--- config.mk ---
export PLATFORM = ihp-sg13g2
export DESIGN_NAME = xgmii_tx_framer
export DESIGN_NICKNAME = d
export VERILOG_FILES = /design/src/rtl/xgmii_pkg.sv /design/src/rtl/xgmii_term_encoder.sv /design/src/rtl/xgmii_tx_framer.sv
export SDC_FILE = /design/constraint.sdc
export NUM_CORES = 1
export LEC_CHECK = 0
export BUFFER_PORTS_ARGS = -buffer_cell sg13g2_buf_2
export CORE_UTILIZATION = 56
export CTS_CLUSTER_DIAMETER = 120
export DETAILED_ROUTE_END_ITERATION = 8
export PLACE_DENSITY_LB_ADDON = 0.25
export SYNTH_ARGS = -nofsm -noshare
export SYNTH_HDL_FRONTEND = slang
export SYNTH_SLANG_ARGS = --single-unit
--- constraint.sdc ---
create_clock -name sys_clk -period 3.2 [get_ports sys_clk]
set_clock_uncertainty 0.2 [all_clocks]
set_input_delay 0.16 -clock sys_clk [delete_from_list [all_inputs] [get_ports sys_clk]]
set_output_delay 0.16 -clock sys_clk [all_outputs]
set_load 0.05 [all_outputs]
--- src/rtl/xgmii_pkg.sv ---
// XGMII character constants, fixed control words and framer state encoding.
package xgmii_pkg;

  localparam logic [7:0] XGMII_IDLE  = 8'h07;
  localparam logic [7:0] XGMII_START = 8'hFB;
  localparam logic [7:0] XGMII_TERM  = 8'hFD;
  localparam logic [7:0] XGMII_ERR   = 8'hFE;

  localparam logic [63:0] IDLE_WORD     = {8{XGMII_IDLE}};
  localparam logic [63:0] ERROR_WORD    = {8{XGMII_ERR}};
  localparam logic [63:0] PREAMBLE_WORD = 64'hD5555555555555FB;

  typedef enum logic [1:0] {IDLE, DATA, DROP, IFG} state_t;

  // Valid byte count of a closing word; only meaningful for masks other than 8'hFF.
  function automatic logic [2:0] trailing_ones(input logic [7:0] mask);
    logic [2:0] k;
    logic       stop;
    k    = '0;
    stop = 1'b0;
    for (int i = 0; i < 8; i++) begin
      if (!stop && mask[i]) k = k + 3'd1;
      else stop = 1'b1;
    end
    return k;
  endfunction

endpackage

--- src/rtl/xgmii_term_encoder.sv ---
// Builds the terminate word: k data lanes, FD in lane k, idles above it.
module xgmii_term_encoder
  import xgmii_pkg::*;
(
  input  logic [63:0] data,
  input  logic [2:0]  k,
  output logic [63:0] txd,
  output logic [7:0]  txc
);

  always_comb begin
    txd = IDLE_WORD;
    txc = 8'hFF;
    for (int i = 0; i < 8; i++) begin
      if (i < int'(k)) begin
        txd[8*i +: 8] = data[8*i +: 8];
        txc[i]        = 1'b0;
      end else if (i == int'(k)) begin
        txd[8*i +: 8] = XGMII_TERM;
      end
    end
  end

endmodule

--- src/rtl/xgmii_tx_framer.sv ---
// Drains frame words from an FWFT FIFO and frames them onto one XGMII TX lane group.
// state | meaning
// IDLE  | idles out; drops stray delimiters, starts a frame when data and link are present
// DATA  | forwards payload words until the closing word, or aborts with an error word
// DROP  | idles out; discards the rest of an aborted frame up to its closing word
// IFG   | IFG_CYCLES idle words after a frame
module xgmii_tx_framer
  import xgmii_pkg::*;
#(
  parameter int IFG_CYCLES = 2
) (
  input  logic        sys_clk,
  input  logic        sys_rst,
  input  logic [71:0] dout,
  input  logic        empty,
  output logic        rd_en,
  input  logic        link_up,
  output logic [63:0] xgmii_txd,
  output logic [7:0]  xgmii_txc,
  output logic [31:0] tx_frames,
  output logic [15:0] tx_underruns,
  output logic        busy
);

  localparam int CW = (IFG_CYCLES > 1) ? $clog2(IFG_CYCLES) : 1;
  localparam logic [CW-1:0] IFG_LOAD = CW'(IFG_CYCLES - 1);

  state_t        state;
  logic [CW-1:0] ifg_cnt;
  logic [7:0]    mask;
  logic [63:0]   word;
  logic [2:0]    k;
  logic [63:0]   term_txd;
  logic [7:0]    term_txc;

  assign mask = dout[71:64];
  assign word = dout[63:0];
  assign k    = trailing_ones(mask);
  assign busy = (state != IDLE);

  xgmii_term_encoder u_term (
    .data (word),
    .k    (k),
    .txd  (term_txd),
    .txc  (term_txc)
  );

  always_comb begin
    rd_en = 1'b0;
    if (sys_rst && !empty) begin
      case (state)
        IDLE:    rd_en = (mask == 8'h00);
        DATA:    rd_en = link_up;
        DROP:    rd_en = 1'b1;
        default: rd_en = 1'b0;
      endcase
    end
  end

  always_ff @(posedge sys_clk) begin
    if (!sys_rst) begin
      state        <= IDLE;
      ifg_cnt      <= '0;
      xgmii_txd    <= IDLE_WORD;
      xgmii_txc    <= 8'hFF;
      tx_frames    <= '0;
      tx_underruns <= '0;
    end else begin
      xgmii_txd <= IDLE_WORD;
      xgmii_txc <= 8'hFF;
      case (state)
        IDLE: begin
          if (!empty && mask != 8'h00 && link_up) begin
            xgmii_txd <= PREAMBLE_WORD;
            xgmii_txc <= 8'h01;
            state     <= DATA;
          end
        end
        DATA: begin
          if (empty || !link_up) begin
            xgmii_txd <= ERROR_WORD;
            if (tx_underruns != 16'hFFFF) tx_underruns <= tx_underruns + 16'd1;
            state <= DROP;
          end else if (mask == 8'hFF) begin
            xgmii_txd <= word;
            xgmii_txc <= 8'h00;
          end else begin
            xgmii_txd <= term_txd;
            xgmii_txc <= term_txc;
            tx_frames <= tx_frames + 32'd1;
            ifg_cnt   <= IFG_LOAD;
            state     <= IFG;
          end
        end
        DROP: begin
          if (!empty && mask != 8'hFF) begin
            ifg_cnt <= IFG_LOAD;
            state   <= IFG;
          end
        end
        default: begin
          if (ifg_cnt == '0) state <= IDLE;
          else ifg_cnt <= ifg_cnt - 1'b1;
        end
      endcase
    end
  end

endmodule

Word level (Yosys, flattened, before mapping)

Index checks and enable logic that the tools add are counted.

Register bits: 123
Bits of input ports: 76
Word-level logic and storage cells: 131

$add $sub $neg: 10
$lt $le $gt $ge: 7
Equal/unequal tests: 18
Muxes and demuxes: 58
Bitwise operators: 3
Reduce and logical (&&, ||, !) cells: 29

Operator list:

| kind                    | count |
|---|---|
| $mux W64                | 3 |
| $mux W8                 | 18 |
| $pmux W64 S2            | 1 |
| $add A32 B1 Y32 const B | 1 |
| $mux W1                 | 20 |
| $add A3 B1 Y3 const B   | 6 |
| $mux W3                 | 6 |
| $add A16 B1 Y16 const B | 1 |
| $ne A16 B16 Y1 const B  | 1 |
| $pmux W8 S2             | 1 |
| $eq A3 B3 Y1 const A    | 4 |
| $mux W2                 | 6 |
| $logic_and A1 B1 Y1     | 11 |
| $lt A3 B3 Y1 const A    | 3 |
| $eq A8 B8 Y1 const B    | 1 |
| $logic_not A1 Y1        | 8 |
| $logic_not A8 Y1        | 1 |
| $ne A2 B2 Y1 const B    | 4 |
| $ne A8 B8 Y1 const B    | 1 |
| $reduce_and A4 Y1       | 2 |
| $reduce_bool A8 Y1      | 1 |
| $eq A2 B3 Y1 const A    | 2 |
| $lt A1 B3 Y1 const A    | 2 |
| $lt A2 B3 Y1 const A    | 2 |
| other kinds (15)        | 19 |

Logic depth before layout (Yosys ltp)

Gate-level depths: netlist of the first run.

Depth in word-level cells: 26
Depth in mapped cells: 9
Gate-level depth less buffers: 5

Hierarchy

Synthesis of the first run repeated with hierarchy kept, for this count alone.

Cells, all modules: 750
Area, all modules: 12,232.7 um^2

By module, submodules not included:

| module             | times used | cells each | area an instance (um^2) | seq. area each (um^2) |
|---|---|---|---|---|
| xgmii_tx_framer    | 1          | 637        | 11,149.5                | 6,025.6 |
| xgmii_term_encoder | 1          | 113        | 1,083.2                 | 0.0 |

Least setup slack after synthesis of the first run

No wires, ideal clock.

Kind: reg-to-reg
Start: register tx_frames[2]
End: register tx_frames[24]
Setup time: 0.125 ns
Data arrival time: 1.258 ns
Required time: 2.875 ns
Slack: 1.618 ns
Cell stages (with the launch flop): 8
Cells stage by stage: dfrbpq_1 -> and3_1 -> buf_1 -> and4_1 -> nand4_1 -> buf_4 -> or3_2 -> a21oi_2

Cells in the longest elaborated chain, start to end: 1

RTL lines:

| element                  | line                  | source |
|---|---|---|
| start: declaration       | xgmii_tx_framer.sv:20 | `output logic [31:0] tx_frames,` |
| start signal: assignment | xgmii_tx_framer.sv:90 | `tx_frames <= tx_frames + 32'd1;` |
| $add A32 B1 Y32          | xgmii_tx_framer.sv:90 |  |

No other way between the ends.
A chain may end at the register's enable or synchronous reset.

Final worst setup path of the first run

Start: input port dout[68]
End: register xgmii_txd[59]

Cells in the longest elaborated chain, start to end: 16
Elaborated cells on any way between the ends: 23

RTL lines:

| element                                                                | line                  | source |
|---|---|---|
| start: declaration                                                     | xgmii_tx_framer.sv:14 | `input logic [71:0] dout,` |
| parallel branches: the longest is 13 deep, another holds $add A3 B1 Y3 | -                     |  |
| $mux W64 (*)                                                           | xgmii_tx_framer.sv:84 | `end else if (mask == 8'hFF) begin` |
| $mux W64 (*)                                                           | xgmii_tx_framer.sv:80 | `if (empty \|\| !link_up) begin` |
| $pmux W64 S2 (*)                                                       | xgmii_tx_framer.sv:71 | `case (state)` |
| end signal: assignment                                                 | xgmii_tx_framer.sv:85 | `xgmii_txd <= word;` |
| end signal: assignment                                                 | xgmii_tx_framer.sv:88 | `xgmii_txd <= term_txd;` |
| end: declaration                                                       | xgmii_tx_framer.sv:18 | `output logic [63:0] xgmii_txd,` |

Mark *: on every way between the ends.

==> results of run 1 <==
## metrics by stage
stage / cell area, um2 / utilization [%] / total power [mW] / cells
finish: 15800 / 87.9 / 3.76 / 1073
CTS: 15800 / 87.9 / 3.67 / 1073
global route: 15800 / 87.9 / 3.84 / 1073
floorplan: 11400 / - / 2.30 / 712
global placement: 13000 / 72.1 / 2.39 / 899
detailed placement: 13000 / 72.1 / 2.40 / 899
## per-layer routing
metal | up-vias | part of all wire (%) | global-route usage [%]
Metal1 | 2963 | - | -
Metal4 | 6 | 13 | 3.37
Metal3 | 585 | 37 | 20.4
Metal2 | 3233 | 50 | 43.0
Metal5 | - | 0.079 | 0
## cells by family after synthesis
family / Yosys count
xor gates and xnor gates: 30
and+or+nand+nor: 238
buffers and inverters: 57
DFF: 123
other: 1
AOI/OAI and AO/OA: 140
muxes: 1
## report_power, final
part           total, mW  internal (mW)  switching [mW]
clock network       1.26          0.747           0.516
registers           2.11           2.09          0.0165
logic              0.384          0.146           0.238
total               3.76           2.99           0.770
## tightest hold or removal path, cell delays in order
cell and delay (ns):
buf_2 0.07, nand2_1 0.08, nor3_2 0.10, nor2_1 0.11, xnor2_1 0.10, nor2_1 0.03
## state kept, by name, indices dropped and copies added (netlist names)
signal	flops
xgmii_txd	64
tx_frames	32
tx_underruns	16
xgmii_txc	8
state	2
ifg_cnt	1
## area by class of cell
cell class	count	area [um2]	share of cell area, %
Tie cell	123	893	5.63
Multi-Input combinational cell	409	3980	25.1
Timing Repair Buffer	352	4000	25.2
Clock buffer	49	856	5.40
Clock inverter	5	27.2	0.172
Inverter	12	65.3	0.412
Sequential cell	123	6030	38.0
## final timing paths
| path | end | from | slack (ns) |
|---|---|---|---|
| setup / recovery | xgmii_txd[59] | dout[68] | 0.69 |
| hold reg to reg | tx_underruns[15] | tx_underruns[15] | 0.13 |
| setup reg to reg | xgmii_txd[59] | state[1] | 0.86 |
| hold / removal | tx_frames[0] | dout[71] | 0.07 |
## repair_timing
item / 4_1_cts / 5_1_grt
hold endpoints to repair: 79 / 0
gates resized for setup: 0 / 0
hold buffers: 120 / 0
## cells in the final DEF (no fill, tap or decap), types with 20 or more instances in the layout
master / instances
dlygate4sd3_1: 120
buf_1: 35
nor2_1: 56
tiehi: 123
buf_4: 33
a21oi_1: 72
nand2_1: 50
nand3_1: 20
nand4_1: 28
dfrbpq_1: 123
o21ai_1: 51
buf_2: 197
==> impl_metrics.ini, run 1 <==
[route]
antenna_left = 0
drc = 0
wl_metal2_um = 17600
first_pass_iters = 5
drt_iter0_drc = 646
wl_metal3_um = 13200
route.metal4.wl_um = 4530
vias_per_cell = 6.33
totalWireLength_um = 35400
wire_per_inst_um = 33.0
vias = 6787

[sta]
fin_tns_setup_ns = 0
worstMarginPinSlew_ns = 0.441
fin_ws_ns = 0.692
hold_viol_final = 0
setup_viol = 0
slew_viol_final = 0
fmax_mhz = 399
fanout_violations = 1
period_minus_slack_ns = 2.51
slew_headroom_pct = 82.4
hold_slack_ns = 0.0713
period_share_pct = 78.4
rsz0062_at_grt = false

[clock_network]
cts_max_level = 5
clock_sinks = 123
clock_latency_ns = 0.43
cts_tree = done
cts-root-buf = buf_4
clk_path_buf_depth = 3
cts_setup_buffers = 0
path_clk_slew_ns = 0.05
cts_buffers = 49

[grt]
grt_usage_pct = 16.0
grt_pass1_wl_um = 51900
overflow = 0
grt_pass1_vias = 6588
antenna_found_initial = 0
grt_max_degree = 17

[setup_path]
cp_max_fo = 8
required_ns = 3.31
crit_path_end_kind = flip-flop
crit_type = in -> reg
path_delay_family = buffers and inverters
path_buf_inv = 5
critical-path-max-stage-delay_ns = 0.42
cp-start-kind = input port
worstPathArrival_ns = 2.62
reg2reg_depth = 8
worst-path-stages = 10
path_cells = dlygate4sd3_1 > buf_2 > and2_1 > nand4_1 > buf_1 > nor2_2 > a21oi_1 > dlygate4sd3_1 > nor2_1 > dlygate4sd3_1
cp_common_cell = dlygate4sd3_1
crit_path_top_delay_cell = dlygate4sd3_1

[finish]
fill_cells = 491
nets = 1146
drive_above_1_share_pct = 24.0
syn_to_final_growth_pct = 51.1
antenna_cells = 0

[floorplanning]
die_height_um = 172
fp.dieW_um = 172
die_area_um2 = 29500
rows = 35
coreArea_um2 = 18000
num_tap_cells = 0
io_pins = 198
start_util_pct = 58.2

[synthesis]
synthMuxAreaShare_pct = 0.173
synth_common_cells = dfrbpq_1 (123), a21oi_1 (72), nor2_1 (56)
synth.avg_cell_area_um2 = 17.8
yosys_warnings = 1
synth.distinct_cells = 34
synth_compound_area_share_pct = 12.8
synth-simple-area-share_pct = 20.9
synthDominantCellAreaShare_pct = 57.4
syn-cell-area_um2 = 10500
post-synth-top-count-cell = dfrbpq_1
synth_ff_type = dfrbpq_1
yosys.area.top_type = dfrbpq_1
synth_comb_area_leader = simple AND/OR/NAND/NOR gates
synth_xor_area_share_pct = 4.15
yosys_register_bits = 123
netlist_instances = 590
synthTopCellsByArea = dfrbpq_1 (57%), a21oi_1 (6.2%), o21ai_1 (4.4%)
seq_area_frac_synth_pct = 57.4

[placed_design]
post-place-ws_ns = 1.25
numPortBuffers = 197
gp_congestion = 0.507
hpwlAfterDp_um = 19600

[outcome]
violations = max-fanout violations
status = finished with violations

[power_and_ir_drop]
p_per_area_nw_per_um2 = 237
p_leak_nw = 293
peakVddDrop_uv = 3340

[worst_hold_path]
whs_path_depth = 6
hp-class = in -> reg

[flow_run]
drv_cap = 0
Note: power is estimated with default switching activity, not from simulation.
==> inputs of run 2 (changes only) <==
- ABC_AREA: default -> 1
- CORE_UTILIZATION: 56 -> 52
- clock period: 3.2 -> 2.4 ns (I/O delays scaled with it)
==> run 2 against run 1 <==
Against the previous run:
- the flow still finishes with violations (max-fanout violations)
- sequential power grew 54%
- setup slack lost 0.62 ns
- sequential cell count is the same
- synthesized cell count grew 7.3%
- critical path type unchanged
- worst hold slack lost 0.0066 ns
- clock power grew 120%
- total power grew 100%
==> impl_metrics.ini, run 2 <==
[finish]
top_regs = xgmii_txd: 64 flops, tx_frames: 32 flops, tx_underruns: 16 flops
antenna_cells = 0
syn_to_final_growth_pct = 59.5
layout_common_cells = buf_2 (198), dfrbpq_1 (123), tiehi (123)
largest_reg_flops = 64
drive_above_1_share_pct = 24.1
nets = 1203
regMostFlops = xgmii_txd
layout_commonest_cell = buf_2

[sta]
setup_viol = 0
period_share_pct = 97.1
slew_headroom_pct = 78.3
hold_viol_final = 0
worstMarginPinSlew_ns = 0.543
fin_tns_setup_ns = 0
rsz0062_at_grt = false
fanout_violations = 1
slew_viol_final = 0
period_minus_slack_ns = 2.33
fmax_mhz = 429

[clock_network]
clk_path_buf_depth = 3
path_clk_slew_ns = 0.03
cts-root-buf = buf_8
clock_sinks = 123
cts_tree = done
clock_latency_ns = 0.37
cts_buffers = 49
cts_max_level = 5

[floorplanning]
num_tap_cells = 0
die_area_um2 = 30800
start_util_pct = 53.8
die_height_um = 175
rows = 36
coreArea_um2 = 19100
io_pins = 198
fp.dieW_um = 175

[route]
totalWireLength_um = 33600
first_pass_iters = 5
wl_metal2_um = 16600
route.metal4.wl_um = 3810
vias = 6550
antenna_left = 0
maxUsedRoutingLayer = Metal5
wire_per_inst_um = 29.7
vias_per_cell = 5.80
drt_iter0_drc = 671
wl_metal3_um = 13100
drc = 0

[setup_path]
worstPathArrival_ns = 2.38
cp-start-kind = input port
required_ns = 2.45
cp_max_fo = 6
crit_path_end_kind = flip-flop
crit_type = in -> reg

[worst_hold_path]
hp-class = in -> reg

[power_and_ir_drop]
p_int_mw = 5.64
p_switching_mw = 2.05
swShare_pct = 26.6
clock_power_share_pct = 36.7
seq_power_share_pct = 42.1
p_leak_nw = 337
peakVddDrop_uv = 6630
power_mw = 7.69
p_per_area_nw_per_um2 = 470
pwr-share-comb_pct = 21.2

[synthesis]
synth.distinct_cells = 30
yosys.area.top_type = dfrbpq_1
synthMuxAreaShare_pct = 0
synthTopCellsByArea = dfrbpq_1 (59%), nand2_1 (5.7%), nor2_1 (5.7%)
seq_area_frac_synth_pct = 58.7
yosys_register_bits = 123
syn-cell-area_um2 = 10300
synth_comb_area_leader = simple AND/OR/NAND/NOR gates
synth_compound_area_share_pct = 9.41
synth_common_cells = dfrbpq_1 (123), nand2_1 (80), nor2_1 (80)
synth_xor_area_share_pct = 0
synthDominantCellAreaShare_pct = 58.7
netlist_instances = 633
post-synth-top-count-cell = dfrbpq_1
synth_ff_type = dfrbpq_1
synth.avg_cell_area_um2 = 16.2
synth-simple-area-share_pct = 25.3
yosys_warnings = 1

[grt]
overflow = 0
antenna_found_initial = 0
grt_usage_pct = 14.5
grt_max_degree = 17
grt_pass1_wl_um = 49500
grt_pass1_vias = 6473

[placed_design]
numPortBuffers = 197
hpwlAfterDp_um = 19000
gp_congestion = 0.535

[outcome]
status = finished with violations
violations = max-fanout violations

[flow_run]
drv_cap = 0
[run 2: final cells by class]
| class | count | area, um2 |
|---|---|---|
| clock buffer | 49 | 1500 |
| clock inverter | 5 | 27.2 |
| fill | 590 | 2710 |
| inverter | 80 | 450 |
| multi-input combinational | 408 | 3570 |
| sequential | 123 | 6030 |
| tie | 123 | 893 |
| timing repair buffer | 342 | 3890 |
[run 2: repair_timing]
| item | 4_1_cts | 5_1_grt |
|---|---|---|
| setup buffers | 0 | 5 |
| hold buffers | 115 | 0 |
| endpoints found under the setup margin | 0 | 9 |
| hold endpoints to repair | 86 | 0 |
| resized for setup | 0 | 5 |
[run 2: stage by stage]
| stage | area, um2 | setup slack, ns | cells | utilization (%) | hold WS, ns |
|---|---|---|---|---|---|
| floorplan | 11100 | 0.577 | 755 | - | 0.00184 |
| global placement | 12900 | 0.402 | 956 | 67.6 | 0.0885 |
| detailed placement | 12900 | 0.258 | 956 | 67.6 | 0.0920 |
| CTS | 16300 | 0.0281 | 1125 | 85.5 | 0.0119 |
| global route | 16400 | 0.0311 | 1130 | 85.8 | 0.0879 |
| finish | 16400 | 0.0685 | 1130 | 85.8 | 0.0646 |
[run 2: power groups by stage]
stage / Clock [mW] / Sequential (mW) / Combinational, mW
2_1_floorplan: 0 / 3.69 / 0.436
3_3_place_gp: 0 / 3.23 / 1.30
3_5_place_dp: 0 / 3.23 / 1.31
4_1_cts: 2.78 / 3.22 / 1.52
5_1_grt: 2.93 / 3.25 / 1.71
6_report: 2.82 / 3.24 / 1.63
[run 2: critical path, cell delays in order]
cell           delay, ns
dlygate4sd3_1       0.35
buf_2               0.11
nand3_1             0.11
buf_4               0.11
nor3_2              0.14
inv_2               0.10
nor2_2              0.15
nand2_1             0.25
inv_1               0.20
nand2_1             0.14
a21oi_1             0.17
dlygate4sd3_1       0.42
[run 2: cells by family after synthesis]
kind of cell,Yosys count
other,1
AND/OR/NAND/NOR,304
buffers and inverters,101
flip-flops,123
AO/OA/AOI/OAI,104
[run 2: worst paths after layout]
check / slack (ns) / end / from / depth (start not counted)
max reg2reg: 0.19 / xgmii_txd[51] / state[0] / 8
min: 0.06 / tx_frames[31] / dout[71] / 5
min reg2reg: 0.11 / tx_underruns[14] / tx_underruns[14] / 2
max: 0.07 / xgmii_txd[51] / dout[64] / 12
[run 2: metal layers]
layer,global-route usage [%],vias up
Metal5,0,-
Metal2,37.7,3043
Metal1,-,3029
Metal4,2.96,14
Metal3,19.9,464
==> inputs of run 3 (changes only) <==
- SETUP_SLACK_MARGIN: default -> 0.5
==> run 3 against run 2 <==
Against the previous run:
- cell count rose by 1.2%
- via count fell by 0.60%
- non-clock buffer count rose by 13
- sequential cell count did not move
- the run still ends with max-fanout violations unresolved
- total power fell by 0.80%
- cell area rose by 0.52%
- wire length fell by 2.5%
- sequential power barely moved
- setup slack improved by 0.45 ns
- combinational power fell by 4%
- die area did not move
- critical endpoint is now xgmii_txd[63]
- clock-buffer cell count did not move
==> impl_metrics.ini, run 3 (synthesis results as in run 2) <==
[outcome]
status = finished with violations
violations = max-fanout violations

[clock_network]
path_clk_slew_ns = 0.02
cts_buffers = 49
clk_path_buf_depth = 3
cts-root-buf = buf_8
cts_max_level = 5
cts_tree = done
clock_latency_ns = 0.37
clock_sinks = 123

[floorplanning]
start_util_pct = 53.8
fp.dieW_um = 175
rows = 36
coreArea_um2 = 19100
die_height_um = 175
io_pins = 198
num_tap_cells = 0
die_area_um2 = 30800

[finish]
antenna_cells = 0
final_cell_count_no_fill = 1143
design_area_um2 = 16400
nets = 1216
final_util_pct = 86.2
largest_reg_flops = 64
regMostFlops = xgmii_txd
layout_common_cells = buf_2 (200), tiehi (123), dfrbpq_1 (120)
top_regs = xgmii_txd: 64 flops, tx_frames: 32 flops, tx_underruns: 16 flops
drive_above_1_share_pct = 25.3
syn_to_final_growth_pct = 60.3
layout_commonest_cell = buf_2

[route]
antenna_left = 0
vias_per_cell = 5.70
wire_per_inst_um = 28.7
vias = 6511
totalWireLength_um = 32800
first_pass_iters = 5
drt_iter0_drc = 588
drc = 0

[setup_path]
cp-start-kind = input port
required_ns = 2.44
worstPathArrival_ns = 1.92
crit_path_end_kind = flip-flop
cp_max_fo = 6
crit_type = in -> reg

[placed_design]
numPortBuffers = 197
gp_congestion = 0.535
placedCellCount = 956
hpwlAfterDp_um = 19000
place_area_um2 = 12900

[grt]
antenna_found_initial = 0
grt_pass1_vias = 6314
grt_pass1_wl_um = 48100
grt_max_degree = 17
overflow = 0
grt_usage_pct = 14.2

[power_and_ir_drop]
power_mw = 7.63
peakVddDrop_uv = 29300
p_per_area_nw_per_um2 = 464
p_leak_nw = 330

[sta]
setup_viol = 0
slew_viol_final = 0
fanout_violations = 1
period_minus_slack_ns = 1.88
period_share_pct = 78.2
fin_tns_setup_ns = 0
rsz0062_at_grt = true
worstMarginPinSlew_ns = 0.550
fmax_mhz = 533
hold_viol_final = 0
slew_headroom_pct = 78.1

[worst_hold_path]
hp-class = in -> reg

[flow_run]
drv_cap = 0
==> run 3: cell types whose count changed in the layout (fill, tap and decap cells not counted), moves of 3 or more <==
cell / change
dfrbpq_2: +3
nor2_1: -3
dlygate4sd3_1: -12
buf_1: +21
nor3_2: +4
dfrbpq_1: -3
nor3_1: -4
nor2_2: +3
==> run 3: through the flow <==
stage,hold WS (ns),setup slack (ns)
after global placement,0.0885,0.402
after global routing,0.0417,0.471
after detailed placement,0.0920,0.258
after floorplan,0.00184,0.577
final,0.00913,0.522
after CTS,0.00417,0.501
==> run 3: metal layers <==
layer	track usage [%]	up-vias	routed length, um
Metal5	0	-	74
Metal4	2.62	10	3550
Metal3	19.1	419	12800
Metal2	37.4	3014	16300
Metal1	-	3068	-
==> run 3: cell type report <==
class	count	area, um2
repair buffers	355	3900
clock inverters	5	27.2
multi-input cells	408	3640
tie cells	123	893
fillers	593	2630
clock buffers	49	1500
flip-flops and latches	123	6030
inverters	80	454
==> run 3: timing repair <==
item,CTS,global route
hold endpoints to repair,86,0
setup buffers,8,20
hold buffers,105,0
gates resized for setup,2,21
gates cloned,0,0
pin swaps,4,11
endpoints found under the setup margin,18,40
==> run 3: path summary, 6_finish.rpt <==
kind	startpoint	to	slack [ns]	cells after the start
hold reg to reg	tx_underruns[14]	tx_underruns[14]	0.11	2
hold / removal	link_up	tx_frames[3]	0.009	7
setup reg to reg	tx_frames[5]	tx_frames[26]	0.59	11
setup / recovery	dout[67]	xgmii_txd[63]	0.52	13
==> run 3: report_power, final <==
| part | total (mW) | switching (mW) | internal, mW |
|---|---|---|---|
| registers | 3.23 | 0.0819 | 3.15 |
| logic | 1.57 | 1.10 | 0.470 |
| clock network | 2.82 | 0.846 | 1.98 |
==> run 3: worst max-delay path, stage by stage <==
cell,delay (ns)
dlygate4sd3_1,0.36
buf_2,0.11
inv_2,0.09
nor3_2,0.19
inv_2,0.12
nor2_2,0.16
inv_2,0.10
a21oi_1,0.13
nand2b_1,0.08
a21oi_1,0.17
nand2b_1,0.16
a21oi_1,0.05
nor2_1,0.07
